==> src/rtl/int_sequencer.sv <==
// Interrupt entry/return sequencer: drains the pipeline, pushes/pops the resume PC and redirects fetch.
// Optional build macro INT_NEST_EN enables nested interrupts with a 2-bit depth counter.
module int_sequencer #(
    parameter int              PC_W         = 32,
    parameter int              DRAIN_CYCLES = 3,
    parameter logic [PC_W-1:0] VECTOR_ADDR  = 32'h0000_0002
) (
    input  logic            clk,
    input  logic            reset,
    input  logic            int_req,
    input  logic            rti,
    input  logic [PC_W-1:0] pc_next,
    input  logic [15:0]     pop_data,
    output logic            stall_fetch,
    output logic            flush_fd,
    output logic            flush_de,
    output logic            push_req,
    output logic [15:0]     push_data,
    output logic            pop_req,
    output logic            pc_load,
    output logic [PC_W-1:0] pc_load_addr,
    output logic [1:0]      int_count,
    output logic            in_isr,
    output logic            busy
);

    localparam int CNT_W = (DRAIN_CYCLES > 1) ? $clog2(DRAIN_CYCLES) : 1;

    typedef enum logic [2:0] {
        IDLE, DRAIN, PUSH_HI, PUSH_LO, VECTOR, POP_LO, POP_HI, RESUME
    } seqState_e;

    seqState_e        state, nextState;
    logic [CNT_W-1:0] drainCnt;
    logic             intReqQ;
    logic             pending;
    logic [PC_W-1:0]  savePc;
    logic             inIsr;
    logic             entryOk;
    logic             intEdge;
    logic             rtiAccept;

    logic             stallQ, flushFdQ, pushReqQ, popReqQ, pcLoadQ, busyQ;
    logic [1:0]       intCountQ;
    logic [1:0]       nextCount;

`ifdef INT_NEST_EN
    logic [1:0] nestDepth;
    assign inIsr   = (nestDepth != 2'd0);
    assign entryOk = (nestDepth != 2'd3);
`else
    logic inIsrQ;
    assign inIsr   = inIsrQ;
    assign entryOk = !inIsrQ;
`endif

    assign intEdge   = int_req && !intReqQ;
    assign rtiAccept = (state == IDLE) && rti && inIsr;

    // An accepted RTI beats a pending interrupt; the interrupt stays pending.
    always_comb begin
        nextState = state;
        case (state)
            IDLE: begin
                if (rtiAccept)
                    nextState = POP_LO;
                else if (pending && entryOk)
                    nextState = DRAIN;
            end
            DRAIN:   if (drainCnt == '0) nextState = PUSH_HI;
            PUSH_HI: nextState = PUSH_LO;
            PUSH_LO: nextState = VECTOR;
            VECTOR:  nextState = IDLE;
            POP_LO:  nextState = POP_HI;
            POP_HI:  nextState = RESUME;
            RESUME:  nextState = IDLE;
            default: nextState = IDLE;
        endcase
    end

    always_comb begin
        nextCount = 2'd0;
        case (nextState)
            DRAIN:                           nextCount = 2'd1;
            PUSH_HI, PUSH_LO, POP_LO, POP_HI: nextCount = 2'd2;
            VECTOR, RESUME:                  nextCount = 2'd3;
            default:                         nextCount = 2'd0;
        endcase
    end

    always_ff @(posedge clk or negedge reset) begin
        if (!reset) begin
            state     <= IDLE;
            drainCnt  <= '0;
            intReqQ   <= 1'b0;
            pending   <= 1'b0;
            savePc    <= '0;
`ifdef INT_NEST_EN
            nestDepth <= 2'd0;
`else
            inIsrQ    <= 1'b0;
`endif
            stallQ    <= 1'b0;
            flushFdQ  <= 1'b0;
            pushReqQ  <= 1'b0;
            popReqQ   <= 1'b0;
            pcLoadQ   <= 1'b0;
            busyQ     <= 1'b0;
            intCountQ <= 2'd0;
        end else begin
            // NOTE: state and every flop here use non-blocking assignment so all of them see pre-edge values.
            state   <= nextState;
            intReqQ <= int_req;

            // A fresh edge wins over the VECTOR clear so it is not lost.
            if (intEdge)
                pending <= 1'b1;
            else if (state == VECTOR)
                pending <= 1'b0;

            if (state == IDLE && nextState == DRAIN)
                drainCnt <= CNT_W'(DRAIN_CYCLES - 1);
            else if (state == DRAIN && drainCnt != '0)
                drainCnt <= drainCnt - CNT_W'(1);

            case (state)
                DRAIN:   if (drainCnt == '0) savePc <= pc_next;
                POP_HI:  savePc[15:0] <= pop_data;
                RESUME:  savePc[PC_W-1:16] <= pop_data;
                default: ;
            endcase

`ifdef INT_NEST_EN
            if (state == VECTOR)
                nestDepth <= nestDepth + 2'd1;
            else if (state == RESUME)
                nestDepth <= nestDepth - 2'd1;
`else
            if (state == VECTOR)
                inIsrQ <= 1'b1;
            else if (state == RESUME)
                inIsrQ <= 1'b0;
`endif

            // Control outputs are registered from the next state so they match the state they decode.
            stallQ    <= (nextState != IDLE);
            busyQ     <= (nextState != IDLE);
            flushFdQ  <= (nextState == DRAIN);
            pushReqQ  <= (nextState == PUSH_HI) || (nextState == PUSH_LO);
            popReqQ   <= (nextState == POP_LO) || (nextState == POP_HI);
            pcLoadQ   <= (nextState == VECTOR) || (nextState == RESUME);
            intCountQ <= nextCount;
        end
    end

    // RESUME forwards the high half straight from the stack read port.
    always_comb begin
        push_data    = '0;
        pc_load_addr = '0;
        case (state)
            PUSH_HI: push_data    = savePc[PC_W-1:16];
            PUSH_LO: push_data    = savePc[15:0];
            VECTOR:  pc_load_addr = VECTOR_ADDR;
            RESUME:  pc_load_addr = {pop_data, savePc[15:0]};
            default: ;
        endcase
    end

    assign stall_fetch = stallQ;
    assign flush_fd    = flushFdQ || rtiAccept;
    assign flush_de    = rtiAccept;
    assign push_req    = pushReqQ;
    assign pop_req     = popReqQ;
    assign pc_load     = pcLoadQ;
    assign int_count   = intCountQ;
    assign in_isr      = inIsr;
    assign busy        = busyQ;

endmodule

==> config.mk <==
export PLATFORM = asap7
export DESIGN_NAME = int_sequencer
export DESIGN_NICKNAME = d
export VERILOG_FILES = /design/src/rtl/int_sequencer.sv
export SDC_FILE = /design/constraint.sdc
export NUM_CORES = 1
export LEC_CHECK = 0
export BUFFER_PORTS_ARGS = -buffer_cell BUFx2_ASAP7_75t_R
export CORE_MARGIN = 1.2
export CORE_UTILIZATION = 55
export CORNER = BC
export CTS_CLUSTER_SIZE = 30
export DETAILED_ROUTE_END_ITERATION = 7
export GPL_TIMING_DRIVEN = 0
export PLACE_DENSITY = 0.86
export SETUP_SLACK_MARGIN = 50.0
export SYNTH_ARGS = -nofsm -noshare
export SYNTH_HDL_FRONTEND = slang
export SYNTH_SLANG_ARGS = --single-unit
export TNS_END_PERCENT = 10
==> constraint.sdc <==
# times in ps, capacitances in fF
create_clock -name clk -period 360 [get_ports clk]
set_input_delay 0 -clock clk [delete_from_list [all_inputs] [get_ports clk]]
set_output_delay 0 -clock clk [all_outputs]
set_load 2 [all_outputs]
---- Word-level counts from Yosys, hierarchy flattened ----
Index checks and enable logic that the tools add are counted.
storage, ports and cells
  output and inout port bits .............. 58
  word-level logic and storage cells ...... 71
  register bits ........................... 47
  input bits .............................. 52
operators by class
  muxes and demuxes ....................... 16
  add/sub/neg operators ................... 1
  equality and inequality tests ........... 15
  reductions and logical operators ........ 26
operators by type and width
  operator                                                               count
  16-bit case mux with 2 select lines                                    3
  32-bit case mux with 2 select lines                                    1
  32-bit 2-to-1 mux                                                      1
  3-bit equality test, second input constant                             8
  3-bit case mux with 7 select lines                                     1
  3-bit by 2-bit equality test with 1-bit output, second input constant  4
  2-bit nonzero test                                                     6
  3-bit 2-to-1 mux                                                       3
  3-bit by 1-bit equality test with 1-bit output, second input constant  2
  1-bit logical AND                                                      6
  2-bit case mux with 3 select lines                                     1
  1-bit logical OR                                                       4
  1-bit 2-to-1 mux                                                       4
  2-bit 2-to-1 mux                                                       2
  2-bit AND reduction                                                    2
  2-bit OR reduction                                                     2
  4-bit OR reduction                                                     1
  3-bit zero test                                                        1
  3-bit nonzero test                                                     1
  1-bit zero test                                                        2
  2-bit zero test                                                        1
  2-bit inequality test, second input constant                           1
  2-bit by 1-bit subtractor with 2-bit output, second input constant     1

---- Logic depth before layout (Yosys ltp) ----
Gate-level depths: netlist of run 1.
  depth after elaboration ................. 8
  depth in mapped cells ................... 6
  gate-level depth less buffers ........... 4

---- Least setup slack after synthesis of run 1 ----
No wires, ideal clock.
  path type ............................... flip-flop to flip-flop
  start ................................... reg state[0]
  end ..................................... reg savePc[28]
  path buffers ............................ 1
  arrival time ............................ 158.9 ps
  stages on the path, launching flop included .. 6
  library setup time ...................... 14.7 ps
  setup slack ............................. 186.5 ps
  required time ........................... 345.3 ps
  clock period less this slack ............ 173.5 ps
  cell sequence ........................... DFFASRHQNx1 INVx2 AND4x1 BUFx3 AO21x1 OA22x2
between the ends
  word-level cells in the longest chain between the ends .. 3
  elaborated cells between the ends (all ways) .. 6
  those cells by class .................... eq/ne: 3; mux: 1; reduce/logical: 2
ends and longest elaborated chain
  item                                                                                          RTL line  text
  from (decl)                                                                                   33        seqState_e state, nextState;
  from (signal assigned)                                                                        112       state <= nextState;
  3-bit by 1-bit equality test with 1-bit output / 3-bit equality test (equally long branches)  126       case (state)
  2-bit inequality test (no line) / 2-bit nonzero test (equally long branches)                  -
  2-bit AND reduction (no line)                                                                 -
  to (signal assigned)                                                                          127       DRAIN: if (drainCnt == '0) savePc <= pc_next;
  to (signal, indexed assignment)                                                               129       RESUME: savePc[PC_W-1:16] <= pop_data;
  to (decl)                                                                                     37        logic [PC_W-1:0] savePc;
Several ways; a longest one is shown, not always the timed one.
A chain may end at the register's enable or synchronous reset.

---- Worst setup path after layout of run 1 ----
  start ................................... reg state[0]
  end ..................................... out push_data[4]
between the ends
  word-level cells in the longest chain between the ends .. 2
  elaborated cells between the ends (all ways) .. 3
  those cells by class .................... eq/ne: 2; mux: 1
ends and longest elaborated chain
  item                                            RTL line  text
  3-bit by 2-bit equality test with 1-bit output  160       case (state)
  16-bit case mux with 2 select lines *           160
  to (decl)                                       18        output logic [15:0] push_data,
Mark *: on every way between the ends. The rest lies on a longest branch, timed or not.

==> results of run 1 <==
[cell usage after synthesis (2+ instances only)]
master	count	share of area
DFFASRHQNx1	47	0.44
OR2x2	4	0.0086
NAND2x1	9	0.019
OA22x2	30	0.11
AOI21x1	2	0.0058
AO21x1	37	0.080
OA21x2	8	0.020
AND3x1	4	0.0086
BUFx2	11	0.020
OR3x1	7	0.015
BUFx12f	2	0.013
AND4x1	2	0.0050
AND2x2	18	0.039
NOR2x1	46	0.099
OAI22x1	16	0.058
INVx1	13	0.014
BUFx3	8	0.017
[state kept, by name, summed over array words and instances, names as in the netlist]
signal	flops
intReqQ	1
pending	1
drainCnt	2
in_isr	1
savePc	32
int_count	2
push_req	1
busy	1
pop_req	1
pc_load	1
flushFdQ	1
state	3
[power by group]
part	switching [W]	total, W	internal (W)
Combinational	0.000378	0.000846	0.000468
Clock	0.0000619	0.000107	0.0000448
Sequential	0.000108	0.000457	0.000349
Total	0.000548	0.00141	0.000862
[layer usage]
metal / GRT usage / part of all wire / vias up
M4: 0.03748 / 0.14 / 72
M6: 0 / 0 / 0
M3: 0.2556 / 0.51 / 447
M7: 0 / 0 / -
M5: 0.03984 / 0.052 / 0
M1: - / - / 1457
M2: 0.2451 / 0.29 / 2064
[worst min path at each step]
stage / end / slack [ps] / cells after the start / start
3_3_place_gp: intReqQ / 2 / 1 / int_req
2_1_floorplan: busy / -17 / 0 / reset
4_1_cts: savePc[22] / -12 / 2 / reset
5_1_grt: savePc[0] / 0.6 / 4 / pc_next[0]
6_report: savePc[0] / 0.9 / 4 / pc_next[0]
3_5_place_dp: intReqQ / 2 / 1 / int_req
[cells by family after synthesis]
kind of cell / share of synthesized area
flip-flops: 0.4402
other: 0.001081
AO/OA/AOI/OAI: 0.2774
AND/OR/NAND/NOR: 0.2053
XOR/XNOR: 0.003963
buffers and inverters: 0.07205
[through the flow]
stage	cell area, sq um	hold slack [ps]	cells	worst slack, ps
finish	61.59	0.8967	617	121.7
global route	61.59	0.5587	617	114.6
CTS	60.35	-11.77	600	126.4
detailed placement	52.24	2.281	491	175.2
global placement	52.24	2.089	491	174.3
floorplan	42.49	-16.90	320	186.5
[worst max-delay path, cell delays in order (launching register included)]
cell and delay [ps]:
DFFASRHQNx1 59, BUFx3 28, OR3x1 24, BUFx3 24, BUFx4f 26, OAI22x1 14
BUFx2 19
[final cells by class]
type / count / area (sq um) / area share
tie cells: 47 / 2.056 / 0.03338
flip-flops and latches: 47 / 17.82 / 0.2893
multi-input cells: 189 / 19.70 / 0.3198
plain buffers: 23 / 2.289 / 0.03717
repair buffers: 227 / 16.55 / 0.2687
inverters: 14 / 0.6269 / 0.01018
clock buffers: 8 / 0.7436 / 0.01207
well taps: 62 / 1.808 / 0.02936
==> impl_metrics.py, run 1 <==
metrics = {
    "run_status": {
        "status": "complete, no violations",
    },
    "critical_path": {
        "end_kind": "primary output",
        "rrSetupSlack_ps": 153,
        "cp-start-kind": "flop",
        "path_class": "flop to primary output",
        "worst_ep_required_time_ps": 360,
        "worstPathArrival_ps": 238,
        "reg2reg_depth": 6,
        "endpoint": "push_data[4]",
        "cp-startpoint": "state[0]",
        "r2r_end": "savePc[18]",
        "r2r_start": "state[0]",
        "path_max_fanout": 10,
    },
    "placement": {
        "gp_congestion": 0.5514,
        "io_buffers": 109,
        "dp_hpwl_um": 761.7,
    },
    "clock_network": {
        "clk-insertion-delay-late_ps": 40,
        "cts_htree_levels": 2,
        "path_clk_slew_ps": 29,
        "postCtsSetupBuffers": 0,
        "cts_buffers": 5,
        "cts_resized": 0,
        "cts_sinks": 47,
        "cts_tree": "built",
        "cts.path.max_buffers": 2,
        "cts.hold.buffers_added": 101,
        "root_buffer": "BUFx2",
    },
    "routing": {
        "drt-m2-wl_um": 372,
        "via_count": 4040,
        "first_pass_iters": 4,
        "drcViolationCount": 0,
        "wl_m4_um": 181,
        "vias_per_cell": 6.548,
        "final_antenna_net_count": 0,
        "wl_um": 1268,
        "wl_m3_um": 648,
        "wire_per_inst_um": 2.055,
        "initialDrtViolationCount": 95,
    },
    "sta": {
        "setup_tns_ps": 0,
        "clock_skew_ps": 3.651,
        "min_period_ps": 238.3,
        "tightest_slew_ps": 126.7,
        "finalCritPeriodShare": 0.6621,
        "slew_viol_final": 0,
        "slew_headroom": 0.6040,
        "hold_viol_final": 0,
        "setup-violations-final": 0,
        "max_freq_mhz": 4196,
        "rsz0062_at_grt": "false",
    },
    "global_routing": {
        "grt-ovfl-total": 0,
        "grt_pass1_wl_um": 1851,
        "grt_pass1_vias": 3781,
        "grt_max_degree": 37,
        "track_usage": 0.1189,
    },
    "die": {
        "rows": 31,
        "die_area_sq_um": 120.5,
        "die_w_um": 10.98,
        "coreArea_sq_um": 71.41,
        "die_h_um": 10.98,
        "io-pin-count": 110,
        "start_util": 0.5668,
    },
    "power": {
        "powerDensity_nw_per_um2": 22890,
        "ir_drop_mv": 6.829,
        "total_power_w": 0.001410,
        "p_leak_nw": 32.62,
    },
    "final_layout": {
        "final_cell_mix": "245 x BUFx2, 47 x DFFASRHQNx1, 47 x TIEHIx1",
        "nets": 606,
        "area_growth_pct": 52.16,
        "post-route-util": 0.8624,
        "final_common_cell": "BUFx2",
        "fillCellCount": 270,
        "diodes": 0,
        "drive_gt1_frac": 0.5784,
    },
    "logic_synthesis": {
        "ys_ff_latch": 47,
        "yosys_warnings": 1,
        "netlist_area_sq_um": 40.47,
        "seq_area_frac_synth": 0.4402,
        "synth_cell_types": 27,
        "avgSynthCellArea_sq_um": 0.1477,
        "async_flop_share": 1.000,
        "syn_inst": 274,
        "ys.flop_type": "DFFASRHQNx1",
    },
    "hold_path": {
        "hold_class": "input pin to flop",
    },
    "run": {
        "maxCapViolCount": 0,
    },
}
(Power assumes the default switching activity.)
==> run 2: changes to the inputs <==
--- a/config.mk
+++ b/config.mk
@@ -7,12 +7,12 @@
 export LEC_CHECK = 0
 export BUFFER_PORTS_ARGS = -buffer_cell BUFx2_ASAP7_75t_R
 export CORE_MARGIN = 1.2
-export CORE_UTILIZATION = 55
+export CORE_UTILIZATION = 47
 export CORNER = BC
 export CTS_CLUSTER_SIZE = 30
 export DETAILED_ROUTE_END_ITERATION = 7
 export GPL_TIMING_DRIVEN = 0
-export PLACE_DENSITY = 0.86
+export PLACE_DENSITY = 0.79
 export SETUP_SLACK_MARGIN = 50.0
 export SYNTH_ARGS = -nofsm -noshare
 export SYNTH_HDL_FRONTEND = slang
==> constraint.sdc (replaced) <==
# times in ps, capacitances in fF
create_clock -name clk -period 200 [get_ports clk]
set_input_delay 0 -clock clk [delete_from_list [all_inputs] [get_ports clk]]
set_output_delay 0 -clock clk [all_outputs]
set_load 2 [all_outputs]
==> run 2 against run 1 <==
Combinational power up 89%. Global-route usage down 0.80 points. Clock-buffer cell count shrank 2. Die area is 13% higher. The flow now finishes with violations (negative hold slack, negative setup slack). Sequential power is 81% higher.
==> impl_metrics.py, run 2 (same netlist as run 1, synthesis figures left out) <==
metrics = {
    "run_status": {
        "status": "finished, violations left",
        "violations": "negative hold slack, negative setup slack",
    },
    "power": {
        "switchingPower_w": 0.001000,
        "p_leak_nw": 42.68,
        "p_sw_frac": 0.3869,
        "powerDensity_nw_per_um2": 37920,
        "comb_power_share": 0.621,
        "total_power_w": 0.002586,
        "intPower_w": 0.001586,
        "pwr-share-clk": 0.060,
        "seqPwrFrac": 0.320,
        "ir_drop_mv": 12.00,
    },
    "hold_path": {
        "hold_class": "input pin to asynchronous set/reset pin",
    },
    "routing": {
        "drcViolationCount": 0,
        "first_pass_iters": 6,
        "wire_per_inst_um": 2.017,
        "vias_per_cell": 6.327,
        "via_count": 4081,
        "initialDrtViolationCount": 111,
        "wl_um": 1301,
        "final_antenna_net_count": 0,
    },
    "clock_network": {
        "cts.path.max_buffers": 2,
        "clk-insertion-delay-late_ps": 41,
        "path_clk_slew_ps": 30,
        "cts_sinks": 47,
        "cts_tree": "built",
        "cts_htree_levels": 2,
        "cts_buffers": 5,
        "root_buffer": "BUFx2",
    },
    "placement": {
        "dp_hpwl_um": 779.1,
        "io_buffers": 109,
        "dp_slack_ps": 15.71,
        "gp_congestion": 0.5541,
    },
    "global_routing": {
        "grt_pass1_wl_um": 1934,
        "grt_max_degree": 43,
        "track_usage": 0.1109,
        "grt_pass1_vias": 3943,
        "grt-ovfl-total": 0,
    },
    "critical_path": {
        "worstPathArrival_ps": 205,
        "worst_ep_required_time_ps": 200,
        "cp-start-kind": "flop",
        "path_class": "flop to primary output",
        "end_kind": "primary output",
        "rrSetupSlack_ps": -5,
        "path_max_fanout": 5,
    },
    "sta": {
        "rsz0062_at_grt": "true",
        "hold_viol_final": 2,
        "timing.hold.ws_ps": -2.512,
        "slew_viol_final": 0,
        "setup-violations-final": 52,
        "max_freq_mhz": 4875,
        "finalCritPeriodShare": 1.026,
        "min_period_ps": 205.1,
        "fin_ws_ps": -5.146,
        "tightest_slew_ps": 159.8,
        "clock_skew_ps": 3.627,
        "slew_headroom": 0.5006,
    },
    "final_layout": {
        "diodes": 0,
        "fillCellCount": 313,
        "top_register": "savePc",
        "nets": 631,
        "largest_reg_flops": 32,
        "reg_top3": "savePc (32), state (3)",
        "drive_gt1_frac": 0.6200,
        "area_growth_pct": 68.48,
        "final_cell_mix": "198 x BUFx2, 47 x DFFASRHQNx1, 47 x TIEHIx1",
        "final_common_cell": "BUFx2",
    },
    "die": {
        "die_h_um": 11.68,
        "start_util": 0.4919,
        "rows": 33,
        "die_w_um": 11.68,
        "io-pin-count": 110,
        "coreArea_sq_um": 82.27,
        "die_area_sq_um": 136.4,
    },
    "run": {
        "maxCapViolCount": 0,
    },
}
-- run 2: changes by cell type in the layout (fill, tap and decap cells not counted), moves of 13 or more --
cell    before  now
AND2x2      18    5
AND2x4       1   14
BUFx2      245  198
BUFx3        8   46
BUFx6f       1   29
-- run 2: power groups by stage --
stage / clock network (W) / logic, W / registers [W]
2_1_floorplan: 0 / 0.00103 / 0.000807
3_3_place_gp: 0 / 0.00126 / 0.000820
3_5_place_dp: 0 / 0.00127 / 0.000821
4_1_cts: 0.000155 / 0.00155 / 0.000818
5_1_grt: 0.000164 / 0.00166 / 0.000839
6_report: 0.000154 / 0.00160 / 0.000827
-- run 2: critical path, cell delays in order (launching register included) --
cell and delay, ps:
DFFASRHQNx1 60, BUFx6f 20, OR3x1 21, BUFx6f 16, BUFx6f 16, OAI22x1 11
BUFx3 17
-- run 2: worst paths after layout --
kind / startpoint / end / depth (start not counted)
min in group clk: int_req / intReqQ / 5
worst max-delay path: state[0] / push_data[0] / 6
worst min register to register: intReqQ / pending / 1
max in group asynchronous: reset / intReqQ / 4
worst max register to register: state[1] / savePc[7] / 8
worst min-delay path: reset / savePc[1] / 3
-- run 2: stage by stage --
step	util	cells	TNS, ps	area (sq um)	hold WS, ps
floorplan	-	320	0	42.59	-16.90
global placement	0.6376	495	0	52.46	2.232
detailed placement	0.6376	495	0	52.46	2.332
CTS	0.8072	626	-3.113	66.41	-4.599
global route	0.8288	645	-428.1	68.19	0.3849
finish	0.8288	645	-111.4	68.19	-2.512
-- run 2: metal layers --
metal | global-route usage | wire length [um] | vias up
M5 | 0.04219 | 80 | 0
M2 | 0.2198 | 376 | 2117
M4 | 0.03030 | 178 | 80
M1 | - | - | 1506
M3 | 0.2447 | 666 | 378
M7 | 0 | 0 | -
M6 | 0 | 0 | 0
-- run 2: area by class of cell --
type,instances,area [sq um],area share
buffer,23,3.572,0.05238
tie,47,2.056,0.03015
clock buffer,6,0.4374,0.006414
inverter,14,0.6561,0.009622
tap,66,1.925,0.02822
sequential,47,17.82,0.2613
clock inverter,1,0.07290,0.001069
timing repair buffer,252,20.63,0.3025
multi-input combinational,189,21.02,0.3083
-- run 2: timing repair --
item,in CTS,in global routing
endpoints found under the setup margin,89,96
gates cloned,2,1
setup buffers,17,2
hold buffers,105,16
gates resized for setup,128,6
pin swaps,30,6
endpoints found under the hold margin,83,29
==> run 3: changes to the inputs <==
--- a/config.mk
+++ b/config.mk
@@ -6,6 +6,7 @@
 export NUM_CORES = 1
 export LEC_CHECK = 0
 export BUFFER_PORTS_ARGS = -buffer_cell BUFx2_ASAP7_75t_R
+export CORE_ASPECT_RATIO = 0.9
 export CORE_MARGIN = 1.2
 export CORE_UTILIZATION = 47
 export CORNER = BC
==> run 3 against run 2 <==
The flow finishes with violations (negative setup slack). Via count grew 0.54%. Routed wire length down 0.38%. Register-to-register slack about the same. Sequential power decreased by 1%. Critical path depth unchanged. Power is 0.23% higher. Non-clock buffer count decreased by 5. Flip-flop and latch count unchanged. Fmax is 1.7% lower. Hold slack better by 4.7 ps. Combinational power about the same. Clock skew grew 0.053 ps. Critical endpoint is now pc_load_addr[7]. Highest routed layer unchanged.
==> impl_metrics.py, run 3 (same netlist as run 1, synthesis figures left out) <==
metrics = {
    "critical_path": {
        "worst_ep_required_time_ps": 200,
        "worstPathArrival_ps": 209,
        "end_kind": "primary output",
        "path_max_fanout": 10,
        "path_class": "flop to primary output",
        "cp-start-kind": "flop",
    },
    "final_layout": {
        "final_common_cell": "BUFx2",
        "stdcell_count": 638,
        "finalInstanceArea_sq_um": 66.85,
        "reg_top3": "savePc (32), state (3)",
        "diodes": 0,
        "final_cell_mix": "191 x BUFx2, 56 x BUFx3, 47 x DFFASRHQNx1, 47 x TIEHIx1, 45 x NOR2x1",
        "top_register": "savePc",
        "largest_reg_flops": 32,
        "nets": 626,
        "area_growth_pct": 65.17,
        "drive_gt1_frac": 0.6115,
    },
    "die": {
        "rows": 32,
        "die_h_um": 11.20,
        "die_w_um": 12.18,
        "die_area_sq_um": 136.5,
        "coreArea_sq_um": 83.98,
        "io-pin-count": 110,
        "start_util": 0.4819,
    },
    "placement": {
        "io_buffers": 109,
        "dpl.cell_count": 493,
        "placed_area_sq_um": 52.40,
        "gp_congestion": 0.5727,
        "dp_hpwl_um": 775,
    },
    "global_routing": {
        "grt-ovfl-total": 0,
        "grt_max_degree": 33,
        "grt_pass1_vias": 3956,
        "track_usage": 0.1146,
        "grt_pass1_wl_um": 1984,
    },
    "routing": {
        "vias_per_cell": 6.431,
        "drt-m2-wl_um": 383,
        "first_pass_iters": 4,
        "wl_m4_um": 174,
        "wl_um": 1296,
        "drcViolationCount": 0,
        "wire_per_inst_um": 2.031,
        "wl_m3_um": 657,
        "final_antenna_net_count": 0,
        "via_count": 4103,
        "top_layer": "M5",
        "initialDrtViolationCount": 75,
    },
    "run": {
        "maxCapViolCount": 0,
    },
    "power": {
        "p_leak_nw": 40.85,
        "ir_drop_mv": 11.87,
        "powerDensity_nw_per_um2": 38770,
    },
    "hold_path": {
        "hold_class": "input pin to flop",
    },
    "clock_network": {
        "cts.path.max_buffers": 2,
        "path_clk_slew_ps": 30,
        "clk-insertion-delay-late_ps": 42,
        "cts_htree_levels": 2,
        "cts_sinks": 47,
        "root_buffer": "BUFx2",
        "cts_tree": "built",
        "cts_buffers": 5,
    },
    "sta": {
        "hold_viol_final": 0,
        "tightest_slew_ps": 127.1,
        "slew_headroom": 0.6029,
        "max_freq_mhz": 4793,
        "slew_viol_final": 0,
        "fin_ws_ps": -8.630,
        "rsz0062_at_grt": "true",
        "finalCritPeriodShare": 1.043,
        "min_period_ps": 208.6,
        "setup-violations-final": 64,
        "clock_skew_ps": 3.680,
    },
    "run_status": {
        "status": "finished, violations left",
        "violations": "negative setup slack",
    },
}
==> run 3: repair_timing <==
| action | CTS | global route |
|---|---|---|
| gates resized for setup | 90 | 21 |
| hold endpoints to repair | 83 | 29 |
| hold buffers | 104 | 18 |
| gates cloned | 1 | 0 |
| setup endpoints to repair | 89 | 92 |
| pin swaps | 14 | 15 |
| setup buffers | 15 | 0 |
==> run 3: worst max-delay path, cell delays in order (launching register included) <==
cell and delay [ps]:
DFFASRHQNx1 57, BUFx6f 20, OR3x2 29, BUFx6f 17
BUFx12f 13, NOR2x1 10, BUFx3 15
==> run 3: worst paths after layout <==
kind | to | start | slack [ps] | depth (start not counted)
setup reg to reg | savePc[7] | state[0] | -6 | 8
hold reg to reg | pending | intReqQ | 40 | 1
hold / removal | intReqQ | int_req | 2 | 5
max in group asynchronous | savePc[16] | reset | 133 | 5
setup / recovery | pc_load_addr[7] | state[1] | -9 | 6
min in group asynchronous | savePc[13] | reset | 5 | 4
==> run 3: through the flow <==
step                setup slack, ps  utilization  setup TNS (ps)  total power [W]  hold slack (ps)
global placement              15.14       0.6240               0         0.002079            2.224
finish                       -8.630       0.7960          -290.0         0.002592            2.211
floorplan                     30.23            -               0         0.001833           -16.90
global route                 -15.60       0.7960          -689.9         0.002667           0.8644
detailed placement            14.82       0.6240               0         0.002095            2.522
CTS                          -3.385       0.7712          -56.16         0.002529           -14.84
==> run 3: layout make-up <==
class,count,area [sq um]
Timing Repair Buffer,247,19.62
Buffer,23,3.732
Tie cell,47,2.056
Clock buffer,6,0.5978
Fill cell,363,17.13
Tap cell,64,1.866
Inverter,14,0.6707
Clock inverter,1,0.1021
Sequential cell,47,17.82
Multi-Input combinational cell,189,20.38
==> run 3: layer usage <==
metal / up-vias / global-route usage
M1: 1496 / -
M2: 2153 / 0.2283
M3: 381 / 0.2491
M4: 73 / 0.03571
M5: 0 / 0.04426
M6: 0 / 0
M7: - / 0
==> run 3: power by group <==
| part | switching [W] | internal [W] |
|---|---|---|
| Clock | 0.000118 | 0.0000727 |
| Combinational | 0.000687 | 0.000898 |
| Sequential | 0.000187 | 0.000627 |
